File: config.mk
export PLATFORM = ihp-sg13g2
export DESIGN_NAME = waveform_shaper_flat
export DESIGN_NICKNAME = d
export VERILOG_FILES = /design/src/rtl/afg_pkg.sv /design/src/rtl/waveform_shaper_if.sv /design/src/rtl/wave_amp_scaler.sv /design/src/rtl/waveform_shaper.sv /design/src/flat_wrapper.sv
export SDC_FILE = /design/constraint.sdc
export NUM_CORES = 1
export LEC_CHECK = 0
export BUFFER_PORTS_ARGS = -buffer_cell sg13g2_buf_2
export CAP_MARGIN = 20
export CORE_UTILIZATION = 50
export DETAILED_ROUTE_END_ITERATION = 10
export GPL_ROUTABILITY_DRIVEN = 0
export PLACE_DENSITY = 0.7
export SYNTH_ARGS = -nofsm -noshare
export SYNTH_HDL_FRONTEND = slang
export SYNTH_SLANG_ARGS = --single-unit
File: constraint.sdc
create_clock -name Clock -period 4.3 [get_ports Clock]
set_input_delay 0.215 -clock Clock [delete_from_list [all_inputs] [get_ports Clock]]
set_output_delay 0.215 -clock Clock [all_outputs]
set_load 0.1 [all_outputs]
File: src/rtl/afg_pkg.sv
// Shared types and constants for the waveform generator datapath.
package afg_pkg;

  localparam int PHASE_W = 14;
  localparam int OUT_W   = 14;
  localparam int ROM_AW  = 12;
  localparam int MAG_W   = OUT_W - 1;
  localparam int AMP_W   = 8;

  typedef enum logic [1:0] {
    SINE   = 2'd0,
    TRI    = 2'd1,
    SAW    = 2'd2,
    SQUARE = 2'd3
  } wave_mode_t;

  localparam logic [OUT_W-1:0] SQUARE_POS = 14'h1FFF;  // +8191
  localparam logic [OUT_W-1:0] SQUARE_NEG = 14'h2001;  // -8191
  localparam logic [OUT_W-1:0] WAVE_OFFSET = 14'h2000; // 8192

endpackage

File: src/rtl/waveform_shaper_if.sv
// Sample-stream, configuration and external ROM signals of the waveform shaper.
interface waveform_shaper_if;
  import afg_pkg::*;

  logic [PHASE_W-1:0] Phase_in;
  logic               Phase_valid;
  logic               Wrap_in;
  logic [1:0]         Mode_in;
  logic [AMP_W-1:0]   Amp_in;
  logic               Mode_load;
  logic [ROM_AW-1:0]  Rom_addr;
  logic [MAG_W-1:0]   Rom_data;
  logic [OUT_W-1:0]   Wave_out;
  logic               Wave_valid;
  logic [1:0]         Mode_active;

  modport slave (
    input  Phase_in, Phase_valid, Wrap_in, Mode_in, Amp_in, Mode_load, Rom_data,
    output Rom_addr, Wave_out, Wave_valid, Mode_active
  );

  modport master (
    output Phase_in, Phase_valid, Wrap_in, Mode_in, Amp_in, Mode_load, Rom_data,
    input  Rom_addr, Wave_out, Wave_valid, Mode_active
  );

endinterface

File: src/rtl/wave_amp_scaler.sv
// Registered gain stage: sample * (amp + 1), arithmetic shift right by 8.
module wave_amp_scaler
  import afg_pkg::*;
(
  input  logic                    Clock,
  input  logic                    Reset,
  input  logic signed [OUT_W-1:0] rawIn,
  input  logic [AMP_W-1:0]        ampIn,
  input  logic                    validIn,
  output logic [OUT_W-1:0]        Wave_out,
  output logic                    Wave_valid
);

  logic [AMP_W:0]     gain;
  logic signed [22:0] rawExt;
  logic signed [22:0] gainExt;
  logic signed [22:0] product;

  assign gain    = {1'b0, ampIn} + 9'd1;
  assign rawExt  = 23'(rawIn);
  assign gainExt = $signed(23'(gain));
  assign product = rawExt * gainExt;

  // Output holds its last value across bubbles; only the valid strobe drops.
  always_ff @(posedge Clock or negedge Reset) begin
    if (!Reset) begin
      Wave_out   <= '0;
      Wave_valid <= 1'b0;
    end else begin
      Wave_valid <= validIn;
      if (validIn) Wave_out <= OUT_W'(product >>> 8);
    end
  end

endmodule

File: src/rtl/waveform_shaper.sv
// Phase-to-sample shaper: deferred mode/amp commit, ROM addressing, raw wave select, scaling.
module waveform_shaper
  import afg_pkg::*;
(
  input  logic              Clock,
  input  logic              Reset,
  waveform_shaper_if.slave  bus
);

  wave_mode_t         shadowMode, activeMode, sampleMode;
  logic [AMP_W-1:0]   shadowAmp, activeAmp, sampleAmp;
  logic               pendingLoad, commit;

  logic [PHASE_W-1:0] s1Phase, s2Phase;
  wave_mode_t         s1Mode, s2Mode;
  logic [AMP_W-1:0]   s1Amp, s2Amp, rawAmp;
  logic               s1Valid, s2Valid, rawValid;
  logic signed [OUT_W-1:0] raw, rawReg, romMag;
  logic [MAG_W-1:0]   triMag;

  // A load only commits at a wrap strictly after it, so the pending flag is read before update.
  assign commit     = bus.Phase_valid & bus.Wrap_in & pendingLoad;
  assign sampleMode = commit ? shadowMode : activeMode;
  assign sampleAmp  = commit ? shadowAmp  : activeAmp;
  assign bus.Mode_active = activeMode;

  always_ff @(posedge Clock or negedge Reset) begin
    if (!Reset) begin
      shadowMode  <= SINE;
      shadowAmp   <= 8'd255;
      activeMode  <= SINE;
      activeAmp   <= 8'd255;
      pendingLoad <= 1'b0;
    end else begin
      if (bus.Mode_load) begin
        shadowMode <= wave_mode_t'(bus.Mode_in);
        shadowAmp  <= bus.Amp_in;
      end
      if (commit) begin
        activeMode <= shadowMode;
        activeAmp  <= shadowAmp;
      end
      pendingLoad <= bus.Mode_load | (pendingLoad & ~commit);
    end
  end

  always_ff @(posedge Clock or negedge Reset) begin
    if (!Reset) begin
      s1Phase      <= '0;
      s1Mode       <= SINE;
      s1Amp        <= '0;
      s1Valid      <= 1'b0;
      s2Phase      <= '0;
      s2Mode       <= SINE;
      s2Amp        <= '0;
      s2Valid      <= 1'b0;
      rawReg       <= '0;
      rawAmp       <= '0;
      rawValid     <= 1'b0;
      bus.Rom_addr <= '0;
    end else begin
      s1Phase  <= bus.Phase_in;
      s1Mode   <= sampleMode;
      s1Amp    <= sampleAmp;
      s1Valid  <= bus.Phase_valid;
      s2Phase  <= s1Phase;
      s2Mode   <= s1Mode;
      s2Amp    <= s1Amp;
      s2Valid  <= s1Valid;
      rawReg   <= raw;
      rawAmp   <= s2Amp;
      rawValid <= s2Valid;
      // Odd quadrants read the quarter wave backwards.
      if (bus.Phase_valid)
        bus.Rom_addr <= bus.Phase_in[PHASE_W-2] ? ~bus.Phase_in[ROM_AW-1:0]
                                                 :  bus.Phase_in[ROM_AW-1:0];
    end
  end

  assign romMag = $signed({1'b0, bus.Rom_data});
  assign triMag = s2Phase[PHASE_W-1] ? ~s2Phase[MAG_W-1:0] : s2Phase[MAG_W-1:0];

  always_comb begin
    raw = '0;
    unique case (s2Mode)
      SINE:    raw = s2Phase[PHASE_W-1] ? -romMag : romMag;
      TRI:     raw = $signed({triMag, 1'b0} - WAVE_OFFSET);
      SAW:     raw = $signed({~s2Phase[PHASE_W-1], s2Phase[MAG_W-1:0]});
      SQUARE:  raw = $signed(s2Phase[PHASE_W-1] ? SQUARE_NEG : SQUARE_POS);
      default: raw = '0;
    endcase
  end

  wave_amp_scaler u_scaler (
    .Clock      (Clock),
    .Reset      (Reset),
    .rawIn      (rawReg),
    .ampIn      (rawAmp),
    .validIn    (rawValid),
    .Wave_out   (bus.Wave_out),
    .Wave_valid (bus.Wave_valid)
  );

endmodule
File: src/flat_wrapper.sv
// flat-port wrapper written by rule: the top's interface ports become plain ports
module waveform_shaper_flat import afg_pkg::*;
  (Clock, Reset, bus_Phase_in, bus_Phase_valid, bus_Wrap_in, bus_Mode_in, bus_Amp_in, bus_Mode_load, bus_Rom_data, bus_Rom_addr, bus_Wave_out, bus_Wave_valid, bus_Mode_active);
  waveform_shaper_if bus_i ();
  input  logic Clock;
  input  logic Reset;
  input wire logic [$bits(bus_i.Phase_in)-1:0] bus_Phase_in;
  input wire logic [$bits(bus_i.Phase_valid)-1:0] bus_Phase_valid;
  input wire logic [$bits(bus_i.Wrap_in)-1:0] bus_Wrap_in;
  input wire logic [$bits(bus_i.Mode_in)-1:0] bus_Mode_in;
  input wire logic [$bits(bus_i.Amp_in)-1:0] bus_Amp_in;
  input wire logic [$bits(bus_i.Mode_load)-1:0] bus_Mode_load;
  input wire logic [$bits(bus_i.Rom_data)-1:0] bus_Rom_data;
  output wire logic [$bits(bus_i.Rom_addr)-1:0] bus_Rom_addr;
  output wire logic [$bits(bus_i.Wave_out)-1:0] bus_Wave_out;
  output wire logic [$bits(bus_i.Wave_valid)-1:0] bus_Wave_valid;
  output wire logic [$bits(bus_i.Mode_active)-1:0] bus_Mode_active;
  assign bus_i.Phase_in = bus_Phase_in;
  assign bus_i.Phase_valid = bus_Phase_valid;
  assign bus_i.Wrap_in = bus_Wrap_in;
  assign bus_i.Mode_in = bus_Mode_in;
  assign bus_i.Amp_in = bus_Amp_in;
  assign bus_i.Mode_load = bus_Mode_load;
  assign bus_i.Rom_data = bus_Rom_data;
  assign bus_Rom_addr = bus_i.Rom_addr;
  assign bus_Wave_out = bus_i.Wave_out;
  assign bus_Wave_valid = bus_i.Wave_valid;
  assign bus_Mode_active = bus_i.Mode_active;
  waveform_shaper u_core (.Clock(Clock), .Reset(Reset), .bus(bus_i));
endmodule
### After elaboration in Yosys (flattened, before gate mapping)

Index checks and enable logic that the tools add are counted.

| storage, ports and cells | value |
|---|---|
| output and inout port bits | 29 |
| input bits | 42 |
| word-level logic and storage cells | 40 |
| register bits | 119 |

| cells by class | value |
|---|---|
| reductions and logical operators | 1 |
| mux-type cells | 6 |
| multipliers | 1 |
| add/sub/neg operators | 3 |
| eq/ne operators | 3 |
| bitwise gates (word level) | 8 |

Operators with widths:

| operator | count |
|---|---|
| 14-bit one-hot mux with 4 select lines | 1 |
| 14-bit 2-to-1 mux | 2 |
| 14-bit by 10-bit multiplier with 22-bit output | 1 |
| 13-bit negation with 14-bit output | 1 |
| 14-bit subtractor, second input constant | 1 |
| 13-bit 2-to-1 mux | 1 |
| 13-bit inverter | 1 |
| 12-bit 2-to-1 mux | 1 |
| 12-bit inverter | 1 |
| 8-bit by 1-bit adder with 9-bit output, second input constant | 1 |
| 8-bit 2-to-1 mux | 1 |
| 2-bit equality test, second input constant | 2 |
| 1-bit bitwise AND | 3 |
| 2-bit by 1-bit equality test with 1-bit output, second input constant | 1 |
| 2-bit logical NOT | 1 |
| 1-bit inverter | 2 |
| 1-bit bitwise OR | 1 |

### Longest topological paths before layout

Gate-level depths: netlist (run 1).

| logic depth | value |
|---|---|
| depth in word-level cells | 5 |
| gate-level depth with buffers | 34 |
| gate-level depth less buffers | 24 |

### Cells and area by module

A second synthesis (run 1) with hierarchy kept.

| unflattened totals | value |
|---|---|
| cells, all modules | 1,806 |
| area total of the unflattened synthesis | 22,756.5 um2 |

By module, submodules not included:

| module | area an instance (um2) | times used | cells an instance | seq. area each (um2) |
|---|---|---|---|---|
| wave_amp_scaler | 15,446.4 | 1 | 1,484 | 734.8 |
| waveform_shaper | 7,310.2 | 1 | 322 | 5,094.8 |

### Worst setup path after synthesis (run 1)

OpenSTA, ideal clock, no wires.

| timing path | value |
|---|---|
| path type | reg-to-reg |
| from | register u_core.rawAmp[2] |
| to | register u_core.u_scaler.Wave_out[10] |
| required time | 4.180 ns |
| period minus slack after synthesis | 3.940 ns |
| setup time | 0.120 ns |
| arrival time | 3.820 ns |
| setup slack | 0.360 ns |
| path buffers | 9 |
| cell stages (with the launch flop) | 34 |
| cells stage by stage | dfrbpq_1 -> buf_8 -> and4_1 -> buf_8 -> nand2_2 -> a221oi_1 -> buf_2 -> and4_1 -> buf_2 -> or2_1 -> buf_4 -> or3_1 -> buf_4 -> xnor2_1 -> xor2_1 -> xnor2_1 -> xnor2_1 -> o21ai_1 -> nand4_1 -> a21oi_2 -> o21ai_1 -> a221oi_1 -> buf_4 -> nor3_1 -> nor4_2 -> a221oi_1 -> buf_4 -> or2_1 -> buf_2 -> nor3_1 -> nor3_2 -> o21ai_1 -> xnor2_1 -> mux2_1 |

| between the ends | value |
|---|---|
| cells in the longest elaborated chain, start to end | 2 |

RTL lines:

| item | RTL line | RTL |
|---|---|---|
| start: declaration | waveform_shaper.sv:16 | `logic [AMP_W-1:0] s1Amp, s2Amp, rawAmp;` |
| start signal: assignment | waveform_shaper.sv:71 | `rawAmp <= s2Amp;` |
| 8-bit by 1-bit adder with 9-bit output | wave_amp_scaler.sv:19 | `assign gain = {1'b0, ampIn} + 9'd1;` |
| 14-bit by 10-bit multiplier with 22-bit output | wave_amp_scaler.sv:22 | `assign product = rawExt * gainExt;` |
| end signal: assignment | wave_amp_scaler.sv:31 | `if (validIn) Wave_out <= OUT_W'(product >>> 8);` |
| end: declaration | wave_amp_scaler.sv:10 | `output logic [OUT_W-1:0] Wave_out,` |

Every way passes these cells.
A chain may end at the register's enable or synchronous reset.

### Worst setup path after layout (run 1)

| timing path | value |
|---|---|
| from | register u_core.rawAmp[1] |
| to | register u_core.u_scaler.Wave_out[1] |

The elaborated chain is that of the path after synthesis.

==> results of run 1 <==
==> final cells by class <==
type	count	area (sq um)	area share, %
timing repair buffer	390	3430	13.6
inverter	57	312	1.24
clock inverter	9	49.0	0.194
clock buffer	49	1500	5.97
sequential	119	5840	23.2
multi-input combinational	1370	14100	55.8
==> stage by stage <==
stage	utilization (%)	std cells	area [sq um]
after floorplan	-	1735	21800
after global placement	51.9	1803	22100
after detailed placement	51.9	1803	22100
after CTS	56.6	1894	24100
after global routing	59.3	1994	25200
final	59.3	1994	25200
==> timing repair <==
action / 4_1_cts / 5_1_grt
setup endpoints to repair: 3 / 4
hold buffers: 22 / 2
pin swaps: 10 / 68
resized for setup: 4 / 87
setup buffers: 11 / 99
endpoints found under the hold margin: 22 / 2
==> cell usage in the layout, fill, tap and decap left out, drive strengths merged <==
cell,n
buf,415
nor3,33
mux2,29
or4,5
or3,11
xor2,33
xnor2,167
and2,72
nand2b,62
and3,12
a21oi,135
nand4,37
a22oi,34
dlygate4sd3,24
a221oi,33
nand2,205
inv,66
nand3b,10
nand3,50
a21o,39
nor4,16
nor2,156
or2,27
nor2b,28
dfrbpq,119
o21ai,163
and4,13
==> cell families (layout without fill, tap and decap cells) <==
logic type / after synthesis / count (layout)
flops: 119 / 119
xor+xnor: 200 / 200
buf+inv: 246 / 505
simple gates: 737 / 737
compound gates: 404 / 404
mux: 29 / 29
==> final timing paths <==
path                            depth (start not counted)                          end  slack [ps]
min in group Clock                                      2           u_core.pendingLoad          70
worst min register to register                          0             u_core.rawAmp[7]         180
worst max register to register                         44  u_core.u_scaler.Wave_out[1]          30
max in group asynchronous                               5              u_core.s1Amp[6]        3310
worst max-delay path                                   44  u_core.u_scaler.Wave_out[1]          30
worst min-delay path                                    1       u_core.bus.Rom_addr[8]          70
==> worst max-delay path: cells and delay by family (launching register included) <==
family	cells	cell delay [ps]
DFF	1	210
and+or+nand+nor	7	880
xor gates and xnor gates	5	640
AOI/OAI and AO/OA	2	190
buffers and inverters	30	2210
==> routing by layer <==
metal,share of wire (%),vias up,GRT usage (%)
Metal2,51,5625,24.2
Metal4,5.6,5,0.337
Metal3,43,436,15.3
Metal5,0.13,-,0
Metal1,-,6435,-
==> flip-flops by register name (all words and copies together), names as in the netlist, 2 cells and up <==
name                      count
u_core.activeAmp              8
u_core.bus.Mode_active        2
u_core.bus.Rom_addr          12
u_core.rawAmp                 8
u_core.rawReg                14
u_core.s1Amp                  8
u_core.s1Phase               14
u_core.s2Amp                  8
u_core.s2Mode                 2
u_core.s2Phase               14
u_core.shadowAmp              8
u_core.shadowMode             2
u_core.u_scaler.Wave_out     14
==> metrics.md, run 1 <==
| Metric | Value |
|---|---|
| Status | `finished with violations` |
| Failing checks | `max-fanout violations` |
| CP Max Fanout | `6` |
| GRT Util Overall | `9.73%` |
| CP max stage delay | `270 ps` |
| Worst Skew | `25.4 ps` |
| Xor/xnor share of the synthesized area | `13.3%` |
| Metal4 wire len | `2550 microns` |
| Metal2 WL | `23100 microns` |
| Clk sinks | `119` |
| DIE AREA | `59500 sq um` |
| Die height | `244 microns` |
| Pre-CTS setup slack | `-86.7 ps` |
| Final Hold Vio Count | `0` |
| Chip width | `244 microns` |
| Clock Latency Late Sink | `380 ps` |
| IO Count | `71` |
| Final period utilization | `99.3%` |
| Post-synthesis simple-gate area fraction | `29.5%` |
| Syn-to-layout area delta | `15.6%` |
| Final max-slew violation count | `0` |
| First drt pass iteration count | `5` |
| Inserted Diodes | `0` |
| WL/cell | `22.7 microns` |
| Synth area leader | `dfrbpq_1` |
| Post-route ant nets | `0` |
| Mapped Area | `21800 sq um` |
| Antenna violations before repair | `0` |
| Crit path required time | `4540 ps` |
| Synth Register Bits | `119` |
| Setup TNS | `0 ps` |
| Top cells by area, synth | `dfrbpq_1 27%, xnor2_1 11%, nand2_1 6.8%, o21ai_1 6.8%, a21oi_1 5.5%` |
| Final Setup Violations | `0` |
| Max-slew headroom | `82.3%` |
| Fraction of layout cells with a size suffix above 1 | `11.7%` |
| H-tree level count | `5` |
| WL final | `45200 microns` |
| Compound-Gate Fraction of Synth Area | `18.6%` |
| Port Buffers | `70` |
| Worst hold path type | `primary input to async pin` |
| Library cells used by synthesis | `36` |
| # fillers | `2335` |
| Top cell type's share of synthesized area | `26.7%` |
| Syn Area/Cell | `12.6 sq um` |
| CP max stage cell | `and4_2` |
| Drt initial violations | `825` |
| Well-tap cell count | `0` |
| DR vias/cell | `6.27` |
| FMAX | `0.234 GHz` |
| HPWL Detailed | `33700 microns` |
| # rows | `54` |
| Total of max-cap violations | `0` |
| TritonCTS buffer count | `49` |
| Unrepaired setup endpoints after global routing | `yes` |
| Vias after detailed routing | `12501` |
| DRC | `0` |
| Syn nets | `1777` |
| First-pass GRT wire length | `70600 microns` |
| Number of global-route vias before repair | `11651` |
| Period minus WS final | `4270 ps` |
| Worst-Margin Slew | `443 ps` |
| Fin nets | `2029` |
| Mapped Cells | `1735` |
| Root buffer cell | `buf_8` |
| Top cells by count, synth | `204 x nand2_1, 167 x xnor2_1, 163 x o21ai_1` |
| CTS tree | `built` |
| Ys flop type | `dfrbpq_1` |
| Worst setup SP type | `register` |
| FF-to-FF Start | `u_core.rawAmp[1]` |
| Ys Warns | `1` |
| Total gr overflow | `0` |
| Core Box Area | `42500 sq um` |
| Reg clk slew, reported paths | `30 ps` |
| WL Metal3 | `19500 microns` |
| Initial Util | `51.3%` |
| Max-fanout violation count | `1` |
| Mux cell area share after synthesis | `2.41%` |
| Maximum buffer depth of the clock tree | `3` |
| Kind of critical path | `register to register` |
| CP most frequent cell | `buf_1` |
| Crit path launch | `u_core.rawAmp[1]` |
| Critical Path Sink Type | `register` |
| Sequential-to-total area share from yosys stat | `26.7%` |
| Worst Setup Slack, final | `30.5 ps` |
| Worst hold slack | `68.0 ps` |
| Largest net degree at the start of global routing | `17` |
| Most common cell in the netlist | `nand2_1` |
| Largest family of logic cells by synthesized area | `simple AND/OR/NAND/NOR gates` |
| Worst EP arrival | `4510 ps` |
Power of run 1 is not shown: default switching activity piles up to over one toggle a cycle in this logic, so the estimate is an artifact.
==> run 2, diff against run 1 <==
--- a/config.mk
+++ b/config.mk
@@ -5,12 +5,14 @@
 export SDC_FILE = /design/constraint.sdc
 export NUM_CORES = 1
 export LEC_CHECK = 0
+export ABC_CLOCK_PERIOD_IN_PS = 4300
 export BUFFER_PORTS_ARGS = -buffer_cell sg13g2_buf_2
 export CAP_MARGIN = 20
-export CORE_UTILIZATION = 50
+export CORE_UTILIZATION = 60
 export DETAILED_ROUTE_END_ITERATION = 10
 export GPL_ROUTABILITY_DRIVEN = 0
-export PLACE_DENSITY = 0.7
+export MAX_ROUTING_LAYER = Metal4
+export PLACE_DENSITY = 0.81
 export SYNTH_ARGS = -nofsm -noshare
 export SYNTH_HDL_FRONTEND = slang
 export SYNTH_SLANG_ARGS = --single-unit
==> metrics.md, run 2 (synthesis gave the netlist of run 1 again) <==
| Metric | Value |
|---|---|
| Status | `finished with violations` |
| Failing checks | `max-fanout violations` |
| Port Buffers | `70 (unchanged)` |
| CP most frequent cell | `o21ai_1` |
| Clk sinks | `119 (unchanged)` |
| # rows | `50 (-7.4%)` |
| Core Box Area | `35900 sq um (-16%)` |
| Vias after detailed routing | `12787 (+2.3%)` |
| DIE AREA | `50900 sq um (-14%)` |
| Worst Skew | `16.8 ps (-8.61 ps)` |
| Reg clk slew, reported paths | `30 ps (about the same)` |
| R2R setup slack | `150 ps (+120 ps)` |
| Total of max-cap violations | `0 (unchanged)` |
| HPWL Detailed | `33000 microns (-2.1%)` |
| R2r endpoint | `u_core.u_scaler.Wave_out[10]` |
| Most frequent cells in the layout | `226 x buf_1, 199 x nand2_1, 167 x xnor2_1, 163 x o21ai_1, 150 x nor2_1` |
| Pre-CTS setup slack | `-123 ps (-36.5 ps)` |
| Metal3 Track Usage GR | `16.9% (+1.6 points)` |
| Metal4 wire len | `4020 microns (+58%)` |
| Drt initial violations | `1040 (+26%)` |
| WL Metal3 | `18800 microns (-3.4%)` |
| First-pass GRT wire length | `71700 microns (+1.5%)` |
| Max-fanout violation count | `1 (unchanged)` |
| Worst-Margin Slew | `439 ps (-4.73 ps)` |
| TritonCTS buffer count | `49 (unchanged)` |
| Metal4 Usage GRT | `0.870% (+0.53 points)` |
| Worst reg-to-reg path cell count | `30 (-32%)` |
| Clock Latency Late Sink | `380 ps (about the same)` |
| Worst EP arrival | `4400 ps (-110 ps)` |
| GRT Util Overall | `16.0% (+6.3 points)` |
| CP Max Fanout | `8 (+2)` |
| FF-to-FF Start | `u_core.rawAmp[4]` |
| Syn-to-layout area delta | `14.9%` |
| Worst hold path type | `primary input to register` |
| Unrepaired setup endpoints after global routing | `yes` |
| Final period utilization | `96.4% (-2.9 points)` |
| WL/cell | `23.3 microns (+3.0%)` |
| Final Hold Vio Count | `0 (unchanged)` |
| Critical Path Sink Type | `register` |
| DR vias/cell | `6.45 (+2.9%)` |
| IO Count | `71 (unchanged)` |
| Well-tap cell count | `0 (unchanged)` |
| Maximum buffer depth of the clock tree | `3 (unchanged)` |
| DRC | `0 (unchanged)` |
| Number of global-route vias before repair | `11546 (-0.90%)` |
| Post-route ant nets | `0 (unchanged)` |
| Inserted Diodes | `0 (unchanged)` |
| Antenna violations before repair | `0 (unchanged)` |
| H-tree level count | `5 (unchanged)` |
| CP max stage cell | `a221oi_1` |
| Final Setup Violations | `0 (unchanged)` |
| Worst setup SP type | `register` |
| Most common cell after layout, fill and taps aside | `buf_1` |
| Fin nets | `2018 (-0.54%)` |
| WL final | `46300 microns (+2.5%)` |
| Initial Util | `60.7% (+9.4 points)` |
| Fraction of layout cells with a size suffix above 1 | `11.6% (-0.086 points)` |
| Worst Setup Slack, final | `153 ps (+123 ps)` |
| CTS tree | `built` |
| GRT Max-Usage Layer | `Metal2` |
| Total gr overflow | `0 (unchanged)` |
| Final max-slew violation count | `0 (unchanged)` |
| Crit path required time | `4560 ps (+20 ps)` |
| FMAX | `0.241 GHz (+3.0%)` |
| Die height | `226 microns (-7.5%)` |
| Chip width | `226 microns (-7.5%)` |
| Hold path depth | `2` |
| Max-slew headroom | `82.5% (+0.19 points)` |
| Metal2 WL | `23500 microns (+1.6%)` |
| Post-route insts no fill | `1983 (-0.55%)` |
| Largest net degree at the start of global routing | `17 (unchanged)` |
| Root buffer cell | `buf_8` |
| First drt pass iteration count | `5 (unchanged)` |
| CP max stage delay | `290 ps (+20 ps)` |
| Period minus WS final | `4150 ps (-123 ps)` |
| Hold Path End | `u_core.shadowMode[1]` |
| Hold_sp | `bus_Mode_in[1]` |
| Placed cell count | `1795 (-0.44%)` |
| Kind of critical path | `register to register` |
| Metal2 GRT Util | `29.9% (+5.8 points)` |
-- run 2: timing repair --
item	CTS	global route
setup buffers	21	89
hold buffers	22	0
pin swaps	14	82
endpoints found under the setup margin	3	4
gates resized for setup	5	77
hold endpoints to repair	21	0
-- run 2: worst max-delay path: cells and delay by family (launching register included) --
family	cells	cell delay, ps
mux	1	110
buf+inv	8	970
compound gates	12	1640
xor+xnor	3	400
flops	1	250
simple gates	6	650
-- run 2: how the worst max path moves through the flow --
stage,from,end,slack [ps]
finish,u_core.rawAmp[4],u_core.u_scaler.Wave_out[10],150
global route,u_core.rawReg[0],u_core.u_scaler.Wave_out[10],-160
CTS,u_core.rawAmp[0],u_core.u_scaler.Wave_out[10],3
detailed placement,u_core.rawAmp[2],u_core.u_scaler.Wave_out[12],-120
global placement,u_core.rawAmp[2],u_core.u_scaler.Wave_out[12],-50
floorplan,u_core.rawAmp[2],u_core.u_scaler.Wave_out[10],360
-- run 2: final cells by class --
type                            count  area [sq um]
Multi-Input combinational cell   1370         14100
Fill cell                        1748         10900
Sequential cell                   119          5840
Timing Repair Buffer              379          3280
Clock buffer                       49          1500
Inverter                           57           314
Clock inverter                      9          49.0
-- run 2: layer usage --
layer   vias to the layer above  part of all wire (%)
Metal1                     6410                     -
Metal4                        0                   8.7
Metal5                        -                     0
Metal2                     5727                    51
Metal3                      650                    41
-- run 2: stage by stage --
| step | setup TNS (ps) | instance area, sq um | utilization (%) | hold WS (ps) |
|---|---|---|---|---|
| floorplan | 0 | 21800 | - | 184 |
| global placement | -49.8 | 22000 | 61.3 | 184 |
| detailed placement | -243 | 22000 | 61.3 | 184 |
| CTS | 0 | 24100 | 67.1 | 6.33 |
| global route | -435 | 25100 | 69.8 | 0.224 |
| finish | 0 | 25100 | 69.8 | 45.0 |
Power of run 2 is left out for the same reason.
==> run 3, diff against run 2 <==
--- a/config.mk
+++ b/config.mk
@@ -5,14 +5,14 @@
 export SDC_FILE = /design/constraint.sdc
 export NUM_CORES = 1
 export LEC_CHECK = 0
-export ABC_CLOCK_PERIOD_IN_PS = 4300
+export ABC_CLOCK_PERIOD_IN_PS = 3700
 export BUFFER_PORTS_ARGS = -buffer_cell sg13g2_buf_2
 export CAP_MARGIN = 20
-export CORE_UTILIZATION = 60
+export CORE_UTILIZATION = 58
 export DETAILED_ROUTE_END_ITERATION = 10
 export GPL_ROUTABILITY_DRIVEN = 0
 export MAX_ROUTING_LAYER = Metal4
-export PLACE_DENSITY = 0.81
+export PLACE_DENSITY = 0.82
 export SYNTH_ARGS = -nofsm -noshare
 export SYNTH_HDL_FRONTEND = slang
 export SYNTH_SLANG_ARGS = --single-unit
==> constraint.sdc (replaced) <==
create_clock -name Clock -period 3.7 [get_ports Clock]
set_input_delay 0.185 -clock Clock [delete_from_list [all_inputs] [get_ports Clock]]
set_output_delay 0.185 -clock Clock [all_outputs]
set_load 0.1 [all_outputs]
==> metrics.md, run 3 (synthesis gave the netlist of run 1 again) <==
| Metric | Value |
|---|---|
| Drt initial violations | `1333 (+28%)` |
| Final core occ | `75.8% (+6.0 points)` |
| Die height | `229 microns (+1.4%)` |
| Worst EP arrival | `4530 ps (+130 ps)` |
| # rows | `50 (unchanged)` |
| Largest net degree at the start of global routing | `17 (unchanged)` |
| CP most frequent cell | `buf_1` |
| Clk sinks | `119 (unchanged)` |
| Status | `finished with violations` |
| Total of max-cap violations | `0 (unchanged)` |
| Most common cell after layout, fill and taps aside | `buf_1` |
| Number of global-route vias before repair | `13512 (+17%)` |
| Crit path required time | `3940 ps (-620 ps)` |
| Maximum buffer depth of the clock tree | `3 (unchanged)` |
| Unrepaired setup endpoints after global routing | `yes` |
| CTS tree | `built` |
| WL Metal3 | `21300 microns (+14%)` |
| First drt pass iteration count | `6 (+1)` |
| Fin nets | `2344 (+16%)` |
| Syn-to-layout area delta | `27.0%` |
| TritonCTS buffer count | `49 (unchanged)` |
| Chip width | `229 microns (+1.4%)` |
| H-tree level count | `5 (unchanged)` |
| Well-tap cell count | `0 (unchanged)` |
| Period minus WS final | `4290 ps (+145 ps)` |
| Critical Path Sink Type | `register` |
| Failing checks | `max-fanout violations, negative setup slack` |
| Root buffer cell | `buf_8` |
| Vias after detailed routing | `14651 (+15%)` |
| Metal2 WL | `28700 microns (+22%)` |
| CP max stage cell | `and4_2` |
| DR vias/cell | `6.35 (-1.6%)` |
| WL/cell | `24.1 microns (+3.2%)` |
| Final Hold Vio Count | `0 (unchanged)` |
| DRC | `0 (unchanged)` |
| Most frequent cells in the layout | `511 x buf_1, 199 x nand2_1, 167 x xnor2_1, 163 x o21ai_1, 149 x nor2_1` |
| CP max stage delay | `280 ps (about the same)` |
| Initial Util | `59.7% (-1.1 points)` |
| Worst setup SP type | `register` |
| Kind of critical path | `register to register` |
| Core Box Area | `36600 sq um (+1.8%)` |
| Port Buffers | `70 (unchanged)` |
| IO Count | `71 (unchanged)` |
| Inserted Diodes | `0 (unchanged)` |
| DIE AREA | `52400 sq um (+2.9%)` |
| HPWL Detailed | `37600 microns (+14%)` |
| Post-route ant nets | `0 (unchanged)` |
| Worst hold slack | `82.0 ps (+37.0 ps)` |
| Fraction of layout cells with a size suffix above 1 | `11.3% (-0.39 points)` |
| WL final | `55700 microns (+20%)` |
| FMAX | `0.233 GHz (-3.4%)` |
| Final max-slew violation count | `0 (unchanged)` |
| Worst-Margin Slew | `443 ps (+4.85 ps)` |
| Max-slew headroom | `82.3% (-0.19 points)` |
| Top routing layer used | `Metal4` |
| Total gr overflow | `0 (unchanged)` |
| CP Max Fanout | `6 (-2)` |
| Worst Setup Slack, final | `-592 ps (-745 ps)` |
| GRT Util Overall | `19.2% (+3.2 points)` |
| Final Setup Violations | `6 (+6)` |
| Reg clk slew, reported paths | `30 ps (about the same)` |
| First-pass GRT wire length | `87600 microns (+22%)` |
| Metal4 wire len | `5580 microns (+39%)` |
| Worst hold path type | `primary input to register` |
| Max-fanout violation count | `1 (unchanged)` |
| Final period utilization | `116% (+20 points)` |
| Antenna violations before repair | `0 (unchanged)` |
| Worst Skew | `15.0 ps (-1.79 ps)` |
| Clock Latency Late Sink | `370 ps (about the same)` |
run 3: cell types whose count changed in the layout (fill, tap and decap cells not counted), sizes merged:
| cell | previous run | this run |
|---|---|---|
| buf | 406 | 729 |
| dlygate4sd3 | 22 | 25 |
run 3: worst paths after layout:
| path | start | end | slack, ps | depth (start not counted) |
|---|---|---|---|---|
| setup / recovery | u_core.rawAmp[2] | u_core.u_scaler.Wave_out[8] | -590 | 38 |
| hold / removal | bus_Phase_valid | u_core.bus.Rom_addr[0] | 80 | 2 |
| setup reg to reg | u_core.rawAmp[2] | u_core.u_scaler.Wave_out[8] | -590 | 38 |
| hold reg to reg | u_core.s2Amp[4] | u_core.rawAmp[4] | 190 | 0 |
| max in group asynchronous | Reset | u_core.shadowAmp[2] | 2370 | 6 |
| min in group asynchronous | Reset | u_core.s2Valid | 230 | 2 |
run 3: cell type report:
class / count / area (sq um)
multi-input cells: 1370 / 14000
fillers: 1558 / 8860
repair buffers: 705 / 5960
flip-flops and latches: 119 / 5840
clock buffers: 49 / 1500
inverters: 57 / 318
clock inverters: 9 / 49.0
run 3: routing by layer:
| layer | up-vias | global-route usage [%] |
|---|---|---|
| Metal1 | 7064 | - |
| Metal2 | 6652 | 37.4 |
| Metal3 | 935 | 18.8 |
| Metal4 | 0 | 1.39 |
| Metal5 | - | - |
run 3: stage by stage:
step / setup WS (ps) / area (sq um) / TNS [ps] / std cells
global placement: -217 / 24700 / -598 / 2125
finish: -592 / 27700 / -2730 / 2309
floorplan: -184 / 21800 / -470 / 1735
detailed placement: -431 / 24700 / -1380 / 2126
global route: -915 / 27700 / -5030 / 2309
CTS: -278 / 27500 / -1090 / 2290
run 3: worst max-delay path: cells and delay by family, from the launching register on:
| family | cells | cell delay (ps) |
|---|---|---|
| buffers and inverters | 16 | 1340 |
| AND/OR/NAND/NOR | 6 | 770 |
| flip-flops | 1 | 200 |
| XOR/XNOR | 8 | 1070 |
| AO/OA/AOI/OAI | 8 | 780 |
run 3: repair_timing:
action                                 4_1_cts  5_1_grt
hold buffers                                25        0
setup buffers                               83       22
endpoints found under the hold margin       24        0
pin swaps                                   88       34
cloned                                       0        0
setup endpoints to repair                    4        7
resized for setup                           57       12
Power of run 3 is left out for the same reason.
